===== config.mk =====
export PLATFORM = asap7
export DESIGN_NAME = slot_alloc_ctrl
export DESIGN_NICKNAME = d
export VERILOG_FILES = /design/src/rtl/slot_alloc_ctrl.sv
export SDC_FILE = /design/constraint.sdc
export NUM_CORES = 1
export LEC_CHECK = 0
export BUFFER_PORTS_ARGS = -buffer_cell BUFx2_ASAP7_75t_R
export CORE_AREA = 2 2 13.4 13.6
export CORNER = WC
export CTS_CLUSTER_DIAMETER = 10
export DETAILED_ROUTE_END_ITERATION = 12
export DIE_AREA = 0 0 15.4 15.6
export PLACE_DENSITY = 0.92
export SLEW_MARGIN = 30
export SYNTH_ARGS = -nofsm -noshare
export SYNTH_HDL_FRONTEND = slang
export SYNTH_SLANG_ARGS = --single-unit

===== constraint.sdc =====
# times in ps, capacitances in fF
create_clock -name clk -period 1602 [get_ports clk]
set_clock_uncertainty 20 [all_clocks]
set_input_delay 80.1 -clock clk [delete_from_list [all_inputs] [get_ports clk]]
set_output_delay 80.1 -clock clk [all_outputs]
set_load 2 [all_outputs]

===== src/rtl/slot_alloc_ctrl.sv =====
// rtl/slot_alloc_ctrl.sv - 64-entry slot allocator with round-robin arbitration and reserve watermark
// Lowest-free-first allocation from a free bitmap, shared by two requesters, with free/flush return.
module slot_alloc_ctrl #(
  parameter int RESERVE = 4,
  parameter int ENTRIES = 64
) (
  input  logic               clk,
  input  logic               rst,
  input  logic               req0_valid,
  output logic               req0_ack,
  input  logic               req1_valid,
  output logic               req1_ack,
  output logic               gnt_valid,
  output logic               gnt_id,
  output logic [5:0]         gnt_index,
  input  logic               free_valid,
  input  logic [5:0]         free_index,
  input  logic               flush,
  output logic [ENTRIES-1:0] free_map,
  output logic [6:0]         free_count,
  output logic               empty,
  output logic               err_double_free
);

  localparam logic [6:0] RSV = 7'(RESERVE);

  logic               rr_last;
  logic [5:0]         pick;
  logic               any_free;
  logic               elig0;
  logic               elig1;
  logic               grant;
  logic               free_hit;
  logic               free_ok;
  logic               dbl_free;
  logic [ENTRIES-1:0] map_nxt;

  // Scan high to low so the last hit, i.e. the lowest set bit, wins.
  always_comb begin
    pick = '0;
    for (int i = ENTRIES - 1; i >= 0; i--) begin
      if (free_map[i]) pick = 6'(i);
    end
  end

  assign any_free = |free_map;
  assign empty    = (free_count == 7'd0);

  assign elig0 = req0_valid & any_free & ~flush & ~rst;
  assign elig1 = req1_valid & any_free & (free_count > RSV) & ~flush & ~rst;

  // rr_last names the previous winner; the other side wins a tie.
  assign req0_ack = elig0 & (~elig1 | rr_last);
  assign req1_ack = elig1 & (~elig0 | ~rr_last);
  assign grant    = req0_ack | req1_ack;

  assign free_hit = free_map[free_index];
  assign free_ok  = free_valid & ~flush & ~free_hit;
  assign dbl_free = free_valid & ~flush & free_hit;

  // A granted slot was free and a legally freed slot was allocated, so the two never collide.
  always_comb begin
    map_nxt = free_map;
    if (grant)   map_nxt[pick]       = 1'b0;
    if (free_ok) map_nxt[free_index] = 1'b1;
  end

  always_ff @(posedge clk) begin
    if (rst) begin
      free_map        <= '1;
      free_count      <= 7'd64;
      rr_last         <= 1'b1;
      gnt_valid       <= 1'b0;
      gnt_id          <= 1'b0;
      gnt_index       <= '0;
      err_double_free <= 1'b0;
    end else if (flush) begin
      free_map        <= '1;
      free_count      <= 7'd64;
      gnt_valid       <= 1'b0;
      err_double_free <= 1'b0;
    end else begin
      free_map        <= map_nxt;
      free_count      <= free_count - 7'(grant) + 7'(free_ok);
      gnt_valid       <= grant;
      err_double_free <= dbl_free;
      if (grant) begin
        rr_last   <= req1_ack;
        gnt_id    <= req1_ack;
        gnt_index <= pick;
      end
    end
  end

  count_range: assert property (@(posedge clk) disable iff (rst) free_count <= 7'd64);

endmodule


# After elaboration in Yosys (flattened, before gate mapping)
# Index checks and enable logic that the tools add are counted.
# classes
order_cmp,5
n_addsub,2
bitwise,24
n_reduce_logical,6
mux,72
# ops
operator,count
$mux W6,64
$mux W64,2
$and A64 B64 Y64,1
$not A64 Y64,1
$or A64 B64 Y64,1
$reduce_or A64 Y1,1
$lt A6 B7 Y1 const B,2
$and A1 B1 Y1,12
$demux W1 S6,2
$ge A6 B1 Y1 const B,2
$add A7 B1 Y7,1
$gt A7 B3 Y1 const B,1
$logic_not A7 Y1,1
$sub A7 B1 Y7,1
$bmux W1 S6,1
$not A1 Y1,6
$mux W1,3
$or A1 B1 Y1,3
$logic_and A1 B1 Y1,2
$reduce_and A2 Y1,1
$reduce_or A2 Y1,1
# totals
reg_bits,81
in_bits,12

# Longest topological paths before layout
# Gate-level depths: netlist (run 1).
# depth
ltp_word,73
mapped_depth,21

# Worst setup path after synthesis (run 1)
# No wires, ideal clock.
# synth_path
path_type,input to register
start,in free_index[2]
end,reg free_count[6]
t_arrival_ps,897.0
stages,21
required_time_ps,1554.1
setup_time_ps,27.9
slack_ps,657.1
cell_sequence,BUFx3 INVx1 OR3x1 BUFx3 OAI22x1 OR4x1 AO222x2 AO21x1 AO221x1 AO221x1 INVx1 AND3x1 XNOR2x2 OR2x2 BUFx2 FAx1 INVx1 AND3x1 AO21x1 XNOR2x2 OR2x2
# synth_between
elab_chain_cells,5
# synth_lines
element,line,text
start: declaration,17,"input logic [5:0] free_index,"
$bmux W1 S6,57,assign free_hit = free_map[free_index];
$mux W1 (implied by the code),57,
$not A1 Y1,58,assign free_ok = free_valid & ~flush & ~free_hit;
$and A1 B1 Y1,58,
$add A7 B1 Y7,84,free_count <= free_count - 7'(grant) + 7'(free_ok);
end signal: assignment,84,
end: declaration,20,"output logic [6:0] free_count,"
# No other way between the ends. The select of a mux whose other input is x is not followed.
# A chain may end at the register's enable or synchronous reset.

# Final worst setup path (run 1)
# layout_path
start,in free_index[0]
end,reg free_count[6]
# The elaborated chain is that of the path after synthesis.

==> out/results.env, run 1 <==
CTS_MAX_LEVEL=3
FIN_CRIT_SH_PCT=64.69
VIASPERCELL=8.369
NETLIST_AREA_UM2=76.02
DRT_PRE_ANTENNA_ITERS=4
CRIT_BUF_INV=6
RUN_STATUS='finished, final reports clean'
N_ANTENNA_CELL=0
CTS_TREE='done'
SYNTH.MOST_COMMON_CELL='INVx1'
CTS_ROOT_BUFFER='BUFx4'
CORE_AREA_UM2=128.6
ENDPOINT_KIND='flop'
IR_WORST_VDD_V=0.0005180
FINAL.SETUP.WORST_SLACK_PS=565.6
SETUP_VIOL_COUNT_FINAL=0
SYN-INSTANCE-COUNT=649
DRT_ITER0_MARKERS=234
CRITPATHSLOWESTCELL='AND3x1'
PART_OF_THE_YOSYS_AREA_USED_FOR_SEQUENTIAL_ELEMENTS_PCT=31.07
POSTSYNTH.TOPFLOPCELL='DFFHQNx1'
POST_DP_CELL_AREA_UM2=83.25
SLEW_VIOL_FINAL=0
RSZ0062_AT_GRT='no'
CLK_PATH_BUF_DEPTH=2
SYN_NETS=662
HOLD_VIOL=0
AVGSYNTHCELLAREA_UM2=0.1171
DIE-HEIGHT_UM=15.60
SYNTH.TOP_CELLS.BY_AREA='DFFHQNx1 (31%), AO221x1 (10%), INVx1 (6.6%)'
PATH_DELAY_FAMILY='simple AND/OR/NAND/NOR gates'
FP-ROW-COUNT=42
STARTPOINT_TYPE='primary input'
LATEST_CLOCK_ARRIVAL_WITHIN_THE_WORST_SKEW_PAIR_PS=94
DRT.ANTENNA.VIOLATING_NETS=0
VIA_COUNT_OF_THE_FIRST_GLOBAL_ROUTING_PASS=6118
POSTLAYOUTCOREUTIL_PCT=66.66
SETUP-TNS-FINAL_PS=0
WL_PER_CELL_UM=2.544
CTS_RESIZED=0
ASYNC_FLOP_SHARE_PCT=0
SYNTH-WARNING-COUNT=1
CELLLEAKAGEPOWER_nW=1073
PATH_CLK_SLEW_PS=35
WORST-ENDPOINT-ARRIVAL_PS=1089
DIE_AREA_UM2=240.2
TIGHTEST_SLEW_PS=160.0
POWER.DENSITY_CELL_AREA_nW_PER_UM2=1051
CP_SLOWEST_STAGE_DELAY_PS=100
TIMING.CRITICAL_PATH.CELLS='BUFx2 > INVx1 > OR3x1 > BUFx3 > BUFx3 > OAI22x1 > OR4x1 > AO222x2 > AO21x1 > AO221x1 > AO221x1 > INVx1 > AND3x1 > XNOR2x2 > OR2x2 > FAx1 > INVx1 > AND3x1 > AO21x1 > XNOR2x2 > OR2x2'
VIAS=6888
GP_ROUTABILITY_CONGESTION=0.6081
WIRELENGTH_MM=2.094
POST-SYNTH-TOP-AREA-FRACTION_PCT=31.07
CLOCK-SINKS=81
FINAL.MIN_CLOCK_PERIOD_PS=1036
DIE_W_UM=15.40
WORSTPATHREQUIRED_PS=1654
SETUP_BUFS_POST_CTS=0
YOSYS_REGISTER_BITS=81
DRT_DRC_VIOLATIONS_LEFT=0
PLACE_HPWL_MM=1.575
AREA_OF_ALL_PLACED_CELLS_WITHOUT_FILLERS_UM2=85.72
PRECTSSETUPSLACK_PS=479.9
GLOBAL_ROUTE_WIRE_LENGTH_BEFORE_REPAIR_MM=3.174
GR-USAGE-ALL-LAYERS_PCT=10.13
CTS_BUFFERS=9
SYN_TO_FINAL_GROWTH_PCT=12.75
HOLD_PATH.CLASS='primary input to flop'
LAYOUT.FILLER_CELLS=634
DRIVE_ABOVE_1_SHARE_PCT=32.48
WORST-SETUP-PATH-TYPE='primary input to flop'
CRIT_PATH_FREQUENT_CELL='INVx1'
TIMING.FMAX_MHz=964.9
MOST_USED_STANDARD_CELLS_IN_THE_SYNTHESIZED_NETLIST='INVx1 (115), DFFHQNx1 (81), AO221x1 (52)'
SLEW_HEADROOM_PCT=50.01
INITIAL_UTILIZATION_PCT=59.12
IO_PINS=95
MAX-CAP-VIOLATIONS=0
MAXIMUM_NUMBER_OF_PINS_ON_ONE_NET_BEFORE_GLOBAL_ROUTE_REPAIR=50
SYNTH.LIB_CELLS_USED.DISTINCT=32
FINALNETCOUNT=747
CRITPATHMAXFANOUT=13
PORT_BUFFERS=94
SYNTHDOMINANTAREACELLTYPE='DFFHQNx1'
GLOBALROUTE.TOTALOVERFLOW=0
[registers in the layout, summed over array words and instances (netlist names)]
register	count
free_count	7
free_map	64
rr_last	1
gnt_index	6
gnt_id	1
err_double_free	1
gnt_valid	1
[per-stage QoR]
stage	hold WS [ps]	power (mW)	instances
floorplan	62.96	0.06080	649
global placement	73.36	0.06246	796
detailed placement	74.13	0.06272	799
CTS	13.24	0.08954	817
global route	11.00	0.09202	823
finish	15.07	0.09005	823
[where the power goes]
part	switching (mW)	internal [mW]
Combinational	0.00645	0.00586
Clock	0.0157	0.0130
Sequential	0.000518	0.0475
[tightest hold or removal path, stage by stage]
cell	delay [ps]
BUFx2	25
AO32x1	35
NAND2x1	12
[worst paths after layout]
| check | from | endpoint | slack [ps] | cells past startpoint |
|---|---|---|---|---|
| setup / recovery | free_index[0] | free_count[6]$_SDFF_PP1_ | 566 | 21 |
| hold / removal | req0_valid | rr_last$_SDFFE_PP1P_ | 15 | 3 |
| setup reg to reg | free_map[20]$_SDFF_PP1_ | free_count[6]$_SDFF_PP1_ | 637 | 17 |
| hold reg to reg | free_map[13]$_SDFF_PP1_ | free_map[13]$_SDFF_PP1_ | 76 | 1 |
[logic make-up after synthesis]
kind of cell / share of synthesized area (%)
AOI/OAI and AO/OA: 34.50
and+or+nand+nor: 22.40
buffers and inverters: 10.28
DFF: 31.07
xor gates and xnor gates: 1.477
adders and majority gates: 0.2685
[placed cells by master (no fill, tap or decap), drive strengths merged]
cell,count
INV,122
BUF,121
DFFHQN,81
AO21,67
AO221,52
AND4,34
AND3,34
OA21,32
AND2,31
NAND2,30
OR3,23
OAI22,21
OAI21,19
OA211,17
NOR2,9
OR4,9
AO22,9
XNOR2,7
OR2,6
OR5,4
AND5,3
AO32,3
AO222,1
AOI221,1
NAND3,1
AOI21,1
FA,1
[repair_timing]
| item | CTS | global route |
|---|---|---|
| endpoints found under the hold margin | 4 | 0 |
| endpoints found under the setup margin | 0 | 0 |
| hold buffers | 2 | 0 |
[routing by layer]
| metal | wire [um] | vias to the layer above | GRT usage [%] |
|---|---|---|---|
| M7 | 0 | - | 0.04748 |
| M6 | 2 | 0 | 0 |
| M5 | 89 | 3 | 2.957 |
| M4 | 360 | 119 | 4.111 |
| M3 | 1015 | 752 | 21.07 |
| M2 | 626 | 3499 | 20.92 |
| M1 | - | 2515 | - |
[final cells by class]
class                           instances  area (um2)  share of cell area, %
Multi-Input combinational cell        415       44.59                  52.02
Sequential cell                        81       23.62                  27.56
Timing Repair Buffer                  106       8.004                  9.338
Inverter                              121       5.409                  6.311
Tap cell                               84       2.449                  2.858
Clock buffer                           15       1.575                  1.837
Clock inverter                          1     0.07290                0.08505
No activity file was read; power rests on OpenSTA's default activity.
==> run 2: changes to the inputs <==
--- a/config.mk
+++ b/config.mk
@@ -5,13 +5,14 @@
 export SDC_FILE = /design/constraint.sdc
 export NUM_CORES = 1
 export LEC_CHECK = 0
+export ABC_AREA = 1
 export BUFFER_PORTS_ARGS = -buffer_cell BUFx2_ASAP7_75t_R
-export CORE_AREA = 2 2 13.4 13.6
+export CORE_AREA = 2 2 15 15.2
 export CORNER = WC
 export CTS_CLUSTER_DIAMETER = 10
 export DETAILED_ROUTE_END_ITERATION = 12
-export DIE_AREA = 0 0 15.4 15.6
-export PLACE_DENSITY = 0.92
+export DIE_AREA = 0 0 17 17.2
+export PLACE_DENSITY = 0.86
 export SLEW_MARGIN = 30
 export SYNTH_ARGS = -nofsm -noshare
 export SYNTH_HDL_FRONTEND = slang
==> constraint.sdc (replaced) <==
# times in ps, capacitances in fF
create_clock -name clk -period 920 [get_ports clk]
set_clock_uncertainty 20 [all_clocks]
set_input_delay 46 -clock clk [delete_from_list [all_inputs] [get_ports clk]]
set_output_delay 46 -clock clk [all_outputs]
set_load 2 [all_outputs]
==> run 2 against run 1 <==
- global-route usage shrank 0.25 points
- largest power group unchanged
- clock-buffer cell count fell by 1
- non-clock buffer count rose by 91
- area after synthesis up 15%
- register-to-register slack worse by 700 ps
- via count rose by 12%
- hold slack got worse by 8.1 ps
- power up 110%
- the run now ends with setup timing unresolved
- design area increased by 23%
- sequential share of layout area is 5.1 points lower
- worst setup slack got worse by 630 ps
- core utilization shrank 3.8 points
==> out/results.env, run 2 <==
RUN_STATUS='finished with violations'
FAILED_CHECKS='setup timing'
PORT_BUFFERS=94  # unchanged
PATH_CLK_SLEW_PS=41  # +5 ps
WORST-ENDPOINT-ARRIVAL_PS=1036  # -53 ps
SYNTH.LIB_CELLS_USED.DISTINCT=35  # +9.4%
FP-ROW-COUNT=48  # +14%
DRT.ANTENNA.VIOLATING_NETS=0  # unchanged
IO_PINS=95  # unchanged
ENDPOINT_KIND='flop'
FINAL.MIN_CLOCK_PERIOD_PS=980.1
MOST_COMMON_LIBRARY_CELL_IN_THE_LAYOUT_IGNORING_FILL_AND_TAPS='BUFx2'
NETLIST_AREA_UM2=87.19  # +15%
REGMOSTFLOPS='free_map'
SYNTH.MOST_COMMON_CELL='OAI21x1'
REG.LARGEST.LIST='free_map (64), free_count (7), gnt_index (6)'
DRIVE_ABOVE_1_SHARE_PCT=42.39  # +9.9 points
FINALNETCOUNT=947  # +27%
VIASPERCELL=7.478  # -11%
TIGHTEST_SLEW_PS=206.8  # +46.78 ps
MAX-CAP-VIOLATIONS=0  # unchanged
WIRELENGTH_MM=2.425  # +16%
CTS_TREE='done'
WL_PER_CELL_UM=2.343  # -7.9%
FIN_CRIT_SH_PCT=106.5
FINAL.SETUP.WORST_SLACK_PS=-60.13  # -625.7 ps
SYN_TO_FINAL_GROWTH_PCT=20.62
DIE_AREA_UM2=292.4  # +22%
HOLD_PATH.CLASS='primary input to flop'
UPPERMOST_LAYER_ROUTED='M5'
ASYNC_FLOP_SHARE_PCT=0  # unchanged
LATEST_CLOCK_ARRIVAL_WITHIN_THE_WORST_SKEW_PAIR_PS=96  # +3 ps
LARGEST_REGISTER_FFS=64  # unchanged
CTS_ROOT_BUFFER='BUFx4'
RR_WORST_DEPTH=21  # +4
LAYOUT.CELLS.MOST_COMMON_LIST='BUFx2 (180), OAI21x1 (104), NAND2x1 (88)'
IR_WORST_VDD_V=0.001066  # +110%
SLEW_HEADROOM_PCT=35.39  # -15 points
INITIAL_UTILIZATION_PCT=52.13  # -7.0 points
SYNTHDOMINANTAREACELLTYPE='DFFHQNx1'
N_ANTENNA_CELL=0  # unchanged
SETUP_VIOL_COUNT_FINAL=65  # +65
POSTSYNTH.TOPFLOPCELL='DFFHQNx1'
CTS_MAX_LEVEL=3  # unchanged
WORST-SETUP-PATH-TYPE='flop to flop'
GP_ROUTABILITY_CONGESTION=0.6078  # about the same
SYNTH-WARNING-COUNT=1  # unchanged
STARTPOINT_TYPE='flop'
PLACE_HPWL_MM=1.892  # +20%
PART_OF_THE_YOSYS_AREA_USED_FOR_SEQUENTIAL_ELEMENTS_PCT=27.09  # -4.0 points
SUM_OF_M3_WIRE_SEGMENT_LENGTHS_AFTER_DETAILED_ROUTING_MM=1.221  # +20%
CELLLEAKAGEPOWER_nW=1467  # +37%
CRITICAL_PATH.ENDPOINT='free_map[25]$_SDFF_PP1_'
WORSTREG2REGEND='free_map[25]$_SDFF_PP1_'
VIA_COUNT_OF_THE_FIRST_GLOBAL_ROUTING_PASS=6859  # +12%
R2R_SLACK_PS=-60  # -697 ps
DIE_W_UM=17  # +10%
DRT_DRC_VIOLATIONS_LEFT=0  # unchanged
POWER.DENSITY_CELL_AREA_nW_PER_UM2=1798  # +71%
DETAIL_ROUTE.WIRELENGTH.M2_UM=802  # +28%
MOST_USED_STANDARD_CELLS_IN_THE_SYNTHESIZED_NETLIST='OAI21x1 (104), NAND2x1 (88), DFFHQNx1 (81)'
DRT_PRE_ANTENNA_ITERS=4  # unchanged
SYN-INSTANCE-COUNT=752  # +16%
POSTLAYOUTCOREUTIL_PCT=62.87  # -3.8 points
MAXIMUM_NUMBER_OF_PINS_ON_ONE_NET_BEFORE_GLOBAL_ROUTE_REPAIR=56  # +12%
POST-SYNTH-TOP-AREA-FRACTION_PCT=27.09  # -4.0 points
YOSYS_REGISTER_BITS=81  # unchanged
SYN_NETS=765  # +16%
CLK_PATH_BUF_DEPTH=2  # unchanged
CTS_BUFFERS=9  # unchanged
AVGSYNTHCELLAREA_UM2=0.1159  # -1.0%
SETUP.WORST_PATH.START='free_map[62]$_SDFF_PP1_'
VIAS=7740  # +12%
SYNTH.TOP_CELLS.BY_AREA='DFFHQNx1 (27%), OAI21x1 (14%), NAND2x1 (8.8%)'
DIE-HEIGHT_UM=17.20  # +10%
SLEW_VIOL_FINAL=0  # unchanged
HOLD_VIOL=0  # unchanged
RSZ0062_AT_GRT='yes'
PRECTSSETUPSLACK_PS=-60.34  # -540.3 ps
GR-USAGE-ALL-LAYERS_PCT=9.885  # -0.25 points
WORSTPATHREQUIRED_PS=976  # -679 ps
REPORT.POWER.TOTAL_mW=0.1891  # +110%
CLOCK-SINKS=81  # unchanged
TIMING.FMAX_MHz=1020
M4_WIRELENGTH_UM=324  # -10%
DRT_ITER0_MARKERS=147  # -37%
GLOBAL_ROUTE_WIRE_LENGTH_BEFORE_REPAIR_MM=3.651  # +15%
CRITPATHMAXFANOUT=8  # -5
WORST_R2R_STARTPOINT='free_map[62]$_SDFF_PP1_'
CORE_AREA_UM2=167.3  # +30%
GLOBALROUTE.TOTALOVERFLOW=0  # unchanged
run 2: cell families (layout without fill, tap and decap cells):
kind of cell / Yosys count / count (layout) / synth area share, %
compound gates: 267 / 267 / 34.50
flops: 81 / 81 / 27.09
fa+ha+maj: 1 / 1 / 0.2341
xor+xnor: 3 / 3 / 0.5518
simple gates: 245 / 245 / 27.71
buf+inv: 155 / 342 / 9.916
run 2: power by group:
| group | internal, mW | total, mW | switching, mW |
|---|---|---|---|
| clock | 0.0345 | 0.0643 | 0.0298 |
| combinational | 0.0184 | 0.0394 | 0.0199 |
| sequential | 0.0839 | 0.0854 | 0.00125 |
run 2: layout make-up:
cell class | instances | area, um2
repair buffers | 197 | 15.09
flip-flops and latches | 81 | 23.62
fillers | 855 | 62.10
well taps | 96 | 2.799
inverters | 129 | 6.415
multi-input cells | 516 | 55.05
clock buffers | 14 | 2.041
clock inverters | 2 | 0.1458
run 2: worst min path at each step:
stage	start	endpoint	slack, ps	cells past startpoint
finish	free_valid	err_double_free$_SDFF_PP0_	7	4
global route	free_valid	err_double_free$_SDFF_PP0_	1	4
CTS	rst	gnt_index[0]$_SDFFE_PP0P_	0.3	3
detailed placement	free_valid	err_double_free$_SDFF_PP0_	61	2
global placement	free_valid	err_double_free$_SDFF_PP0_	61	2
floorplan	free_valid	err_double_free$_SDFF_PP0_	30	1
run 2: per-stage QoR:
step / hold WS [ps] / instance area [um2] / std cells / setup TNS [ps]
after floorplan: 29.91 / 87.20 / 752 / -1378
after detailed placement: 61.17 / 101.0 / 1000 / -2904
after CTS: 0.3066 / 104.5 / 1027 / -2536
after global routing: 1.407 / 105.2 / 1035 / -5488
final: 6.964 / 105.2 / 1035 / -3010
after global placement: 60.84 / 101.0 / 1000 / -2525
run 2: repair_timing:
item,in CTS,in global routing
gates resized for setup,6,3
hold buffers,2,1
setup buffers,9,7
endpoints found under the setup margin,64,67
pin swaps,8,13
endpoints found under the hold margin,1,1
run 2: worst max-delay path: stages (launching register included):
cell and delay (ps):
DFFHQNx1 91, AND2x4 39, OA211x2 49, OA211x2 50, OA211x2 49, OA211x2 50
OA211x2 49, OA211x2 50, OA211x2 50, OA211x2 50, OA211x2 50, OA211x2 51
OAI21x1 19, AO21x1 33, AOI21x1 18, OAI21x1 23, AOI21x1 26, NOR2x2 32
NOR2x2 33, NAND3x2 65, OAI21x1 38, NAND2x2 21
run 2: routing by layer:
metal	global-route usage, %	vias up
M7	0	-
M6	0	0
M5	2.512	0
M4	2.930	78
M3	20.60	621
M2	21.68	4142
M1	-	2899
==> run 3: changes to the inputs <==
--- a/config.mk
+++ b/config.mk
@@ -7,12 +7,12 @@
 export LEC_CHECK = 0
 export ABC_AREA = 1
 export BUFFER_PORTS_ARGS = -buffer_cell BUFx2_ASAP7_75t_R
-export CORE_AREA = 2 2 15 15.2
+export CORE_AREA = 2 2 14.2 14.4
 export CORNER = WC
 export CTS_CLUSTER_DIAMETER = 10
 export DETAILED_ROUTE_END_ITERATION = 12
-export DIE_AREA = 0 0 17 17.2
-export PLACE_DENSITY = 0.86
+export DIE_AREA = 0 0 16.2 16.4
+export PLACE_DENSITY = 0.91
 export SLEW_MARGIN = 30
 export SYNTH_ARGS = -nofsm -noshare
 export SYNTH_HDL_FRONTEND = slang
==> constraint.sdc (replaced) <==
# times in ps, capacitances in fF
create_clock -name clk -period 1240 [get_ports clk]
set_clock_uncertainty 20 [all_clocks]
set_input_delay 62 -clock clk [delete_from_list [all_inputs] [get_ports clk]]
set_output_delay 62 -clock clk [all_outputs]
set_load 2 [all_outputs]
==> run 3 against run 2 <==
- critical endpoint is now free_count[6]$_SDFF_PP1_
- register-to-register slack better by 220 ps
- the run now ends clean
- clock power decreased by 33%
- sequential power decreased by 26%
==> out/results.env, run 3 (synthesis gave the netlist of run 2 again) <==
VIA_COUNT_OF_THE_FIRST_GLOBAL_ROUTING_PASS=6316  # -7.9%
CTS_TREE='done'
HOLD_VIOL=0  # unchanged
POSTLAYOUTCOREUTIL_PCT=65.79  # +2.9 points
LAYOUT.CELLS.MOST_COMMON_LIST='OAI21x1 (104), BUFx2 (99), NAND2x1 (88)'
STARTPOINT_TYPE='flop'
N_ANTENNA_CELL=0  # unchanged
FP-ROW-COUNT=45  # -6.3%
MOST_COMMON_LIBRARY_CELL_IN_THE_LAYOUT_IGNORING_FILL_AND_TAPS='OAI21x1'
HOLD_PATH_STARTPOINT='rst'
CLK_PATH_BUF_DEPTH=2  # unchanged
FINAL.SETUP.WORST_SLACK_PS=156.0  # +216.1 ps
DRT_PRE_ANTENNA_ITERS=3  # -1
WORST-SETUP-PATH-TYPE='flop to flop'
DIE_W_UM=16.20  # -4.7%
CRITPATHSLOWESTCELL='DFFHQNx1'
CP_SLOWEST_STAGE_DELAY_PS=101  # +10 ps
LARGEST_REGISTER_FFS=64  # unchanged
CLOCK-SINKS=81  # unchanged
CRITPATHMAXFANOUT=12  # +4
DETAIL_ROUTE.WIRELENGTH.M2_UM=737  # -8.1%
PORT_BUFFERS=94  # unchanged
VIAS=7111  # -8.1%
IR_WORST_VDD_V=0.0004793  # -55%
POWER.DENSITY_CELL_AREA_nW_PER_UM2=1380  # -23%
M4_WIRELENGTH_UM=301  # -7.1%
IO_PINS=95  # unchanged
SLEW_HEADROOM_PCT=40.07  # +4.7 points
GLOBALROUTE.TOTALOVERFLOW=0  # unchanged
R2R_SLACK_PS=156  # +216 ps
DRT_DRC_VIOLATIONS_LEFT=0  # unchanged
SETUP_VIOL_COUNT_FINAL=0  # -100%
GLOBAL_ROUTE_WIRE_LENGTH_BEFORE_REPAIR_MM=3.344  # -8.4%
POWER_SHARE_OF_THE_CLOCK_GROUP_PCT=32.5  # -1.5 points
INITIAL_UTILIZATION_PCT=59.33  # +7.2 points
INTERNAL_POWER_mW=0.09639  # -30%
DIE_AREA_UM2=265.7  # -9.1%
FINALNETCOUNT=849  # -10%
CRIT_PATH_FREQUENT_CELL='INVx1'
RUN_STATUS='finished, final reports clean'
CTS_ROOT_BUFFER='BUFx4'
CTS_BUFFERS=9  # unchanged
MAXIMUM_NUMBER_OF_PINS_ON_ONE_NET_BEFORE_GLOBAL_ROUTE_REPAIR=50  # -11%
CTS_RESIZED=0  # -6
PRECTSSETUPSLACK_PS=178.8  # +239.1 ps
VIASPERCELL=7.646  # +2.2%
WIRELENGTH_MM=2.233  # -7.9%
CELLLEAKAGEPOWER_nW=1248  # -15%
REG.LARGEST.LIST='free_map (64), free_count (7), gnt_index (6)'
REGMOSTFLOPS='free_map'
FIN_CRIT_SH_PCT=87.42  # -19 points
LATEST_CLOCK_ARRIVAL_WITHIN_THE_WORST_SKEW_PAIR_PS=96  # about the same
WL_PER_CELL_UM=2.401  # +2.5%
SETUP-TNS-FINAL_PS=0  # +3010 ps
DRT_ITER0_MARKERS=162  # +10%
NETSWITCHINGPOWER_mW=0.03578  # -30%
DIE-HEIGHT_UM=16.40  # -4.7%
MAX-CAP-VIOLATIONS=0  # unchanged
PLACE_HPWL_MM=1.710  # -9.6%
WORST-ENDPOINT-ARRIVAL_PS=1155  # +119 ps
GP_ROUTABILITY_CONGESTION=0.6331  # +4.2%
SUM_OF_M3_WIRE_SEGMENT_LENGTHS_AFTER_DETAILED_ROUTING_MM=1.098  # -10%
DRIVE_ABOVE_1_SHARE_PCT=35.12  # -7.3 points
NUMBER_OF_PLACED_CELLS_COUNTING_WELL_TAPS=913  # -8.7%
SYN_TO_FINAL_GROWTH_PCT=10.90
CTS_MAX_LEVEL=3  # unchanged
SEQUENTIALPOWERSHARE_PCT=47.6  # +2.4 points
SETUP.WORST_PATH.START='free_map[13]$_SDFF_PP1_'
FINAL.MIN_CLOCK_PERIOD_PS=1084  # +103.9 ps
SWSHARE_PCT=26.82  # -0.086 points
SETUP_BUFS_POST_CTS=0  # -9
HOLD_PATH.CLASS='primary input to flop'
RSZ0062_AT_GRT='no'
WORSTPATHREQUIRED_PS=1311  # +335 ps
TIMING.FMAX_MHz=922.5  # -9.6%
WORST_HOLD_MARGIN_PS=16.29  # +9.324 ps
DRT.ANTENNA.VIOLATING_NETS=0  # unchanged
POWER_FRAC_COMB_PCT=20.0  # -0.8 points
POST_LAYOUT_NONFILLER_INSTANCES=930  # -10%
GR-USAGE-ALL-LAYERS_PCT=10.04  # +0.16 points
TIGHTEST_SLEW_PS=191.8  # -14.97 ps
HOLD_BUFFERS_POST_CTS=2  # unchanged
SLEW_VIOL_FINAL=0  # unchanged
CORE_AREA_UM2=147.0  # -12%
WORST_R2R_STARTPOINT='free_map[13]$_SDFF_PP1_'
PATH_CLK_SLEW_PS=37  # -4 ps
ENDPOINT_KIND='flop'
==> run 3: stage by stage <==
step | power, mW | cell area (um2)
2_1_floorplan | 0.08807 | 87.19
5_1_grt | 0.1359 | 96.69
3_3_place_gp | 0.09199 | 94.61
3_5_place_dp | 0.09219 | 94.62
6_report | 0.1334 | 96.69
4_1_cts | 0.1329 | 96.69
==> run 3: final cells by class <==
class	count	area, um2
multi-input combinational	516	54.92
fill	779	50.27
sequential	81	23.62
timing repair buffer	99	7.232
inverter	129	6.371
tap	90	2.624
clock buffer	15	1.925
==> run 3: per-layer routing <==
layer  part of all wire, %  up-vias  global-route usage [%]
M1                       -     2702                       -
M2                      33     3715                   21.42
M3                      49      601                   20.99
M4                      13       89                   2.799
M5                     4.0        2                   3.142
M6                       0        2                       0
M7                    0.27        -                  0.2382
==> run 3: critical path: cells and delay by family, from the launching register on <==
kind | cells | cell delay [ps]
xor+xnor | 1 | 74
buf+inv | 7 | 209
simple gates | 13 | 518
compound gates | 3 | 124
flops | 1 | 101
fa+ha+maj | 1 | 30
==> run 3: final timing paths <==
kind                               end  cells after the start
min          gnt_index[0]$_SDFFE_PP0P_                      3
min reg2reg       rr_last$_SDFFE_PP1P_                      2
max           free_count[6]$_SDFF_PP1_                     25
max reg2reg   free_count[6]$_SDFF_PP1_                     25
==> run 3: power groups by stage <==
stage	Sequential, mW	Combinational [mW]	Clock, mW
2_1_floorplan	0.0658	0.0223	0
3_3_place_gp	0.0659	0.0260	0
3_5_place_dp	0.0659	0.0262	0
4_1_cts	0.0635	0.0264	0.0430
5_1_grt	0.0635	0.0275	0.0448
6_report	0.0635	0.0266	0.0433
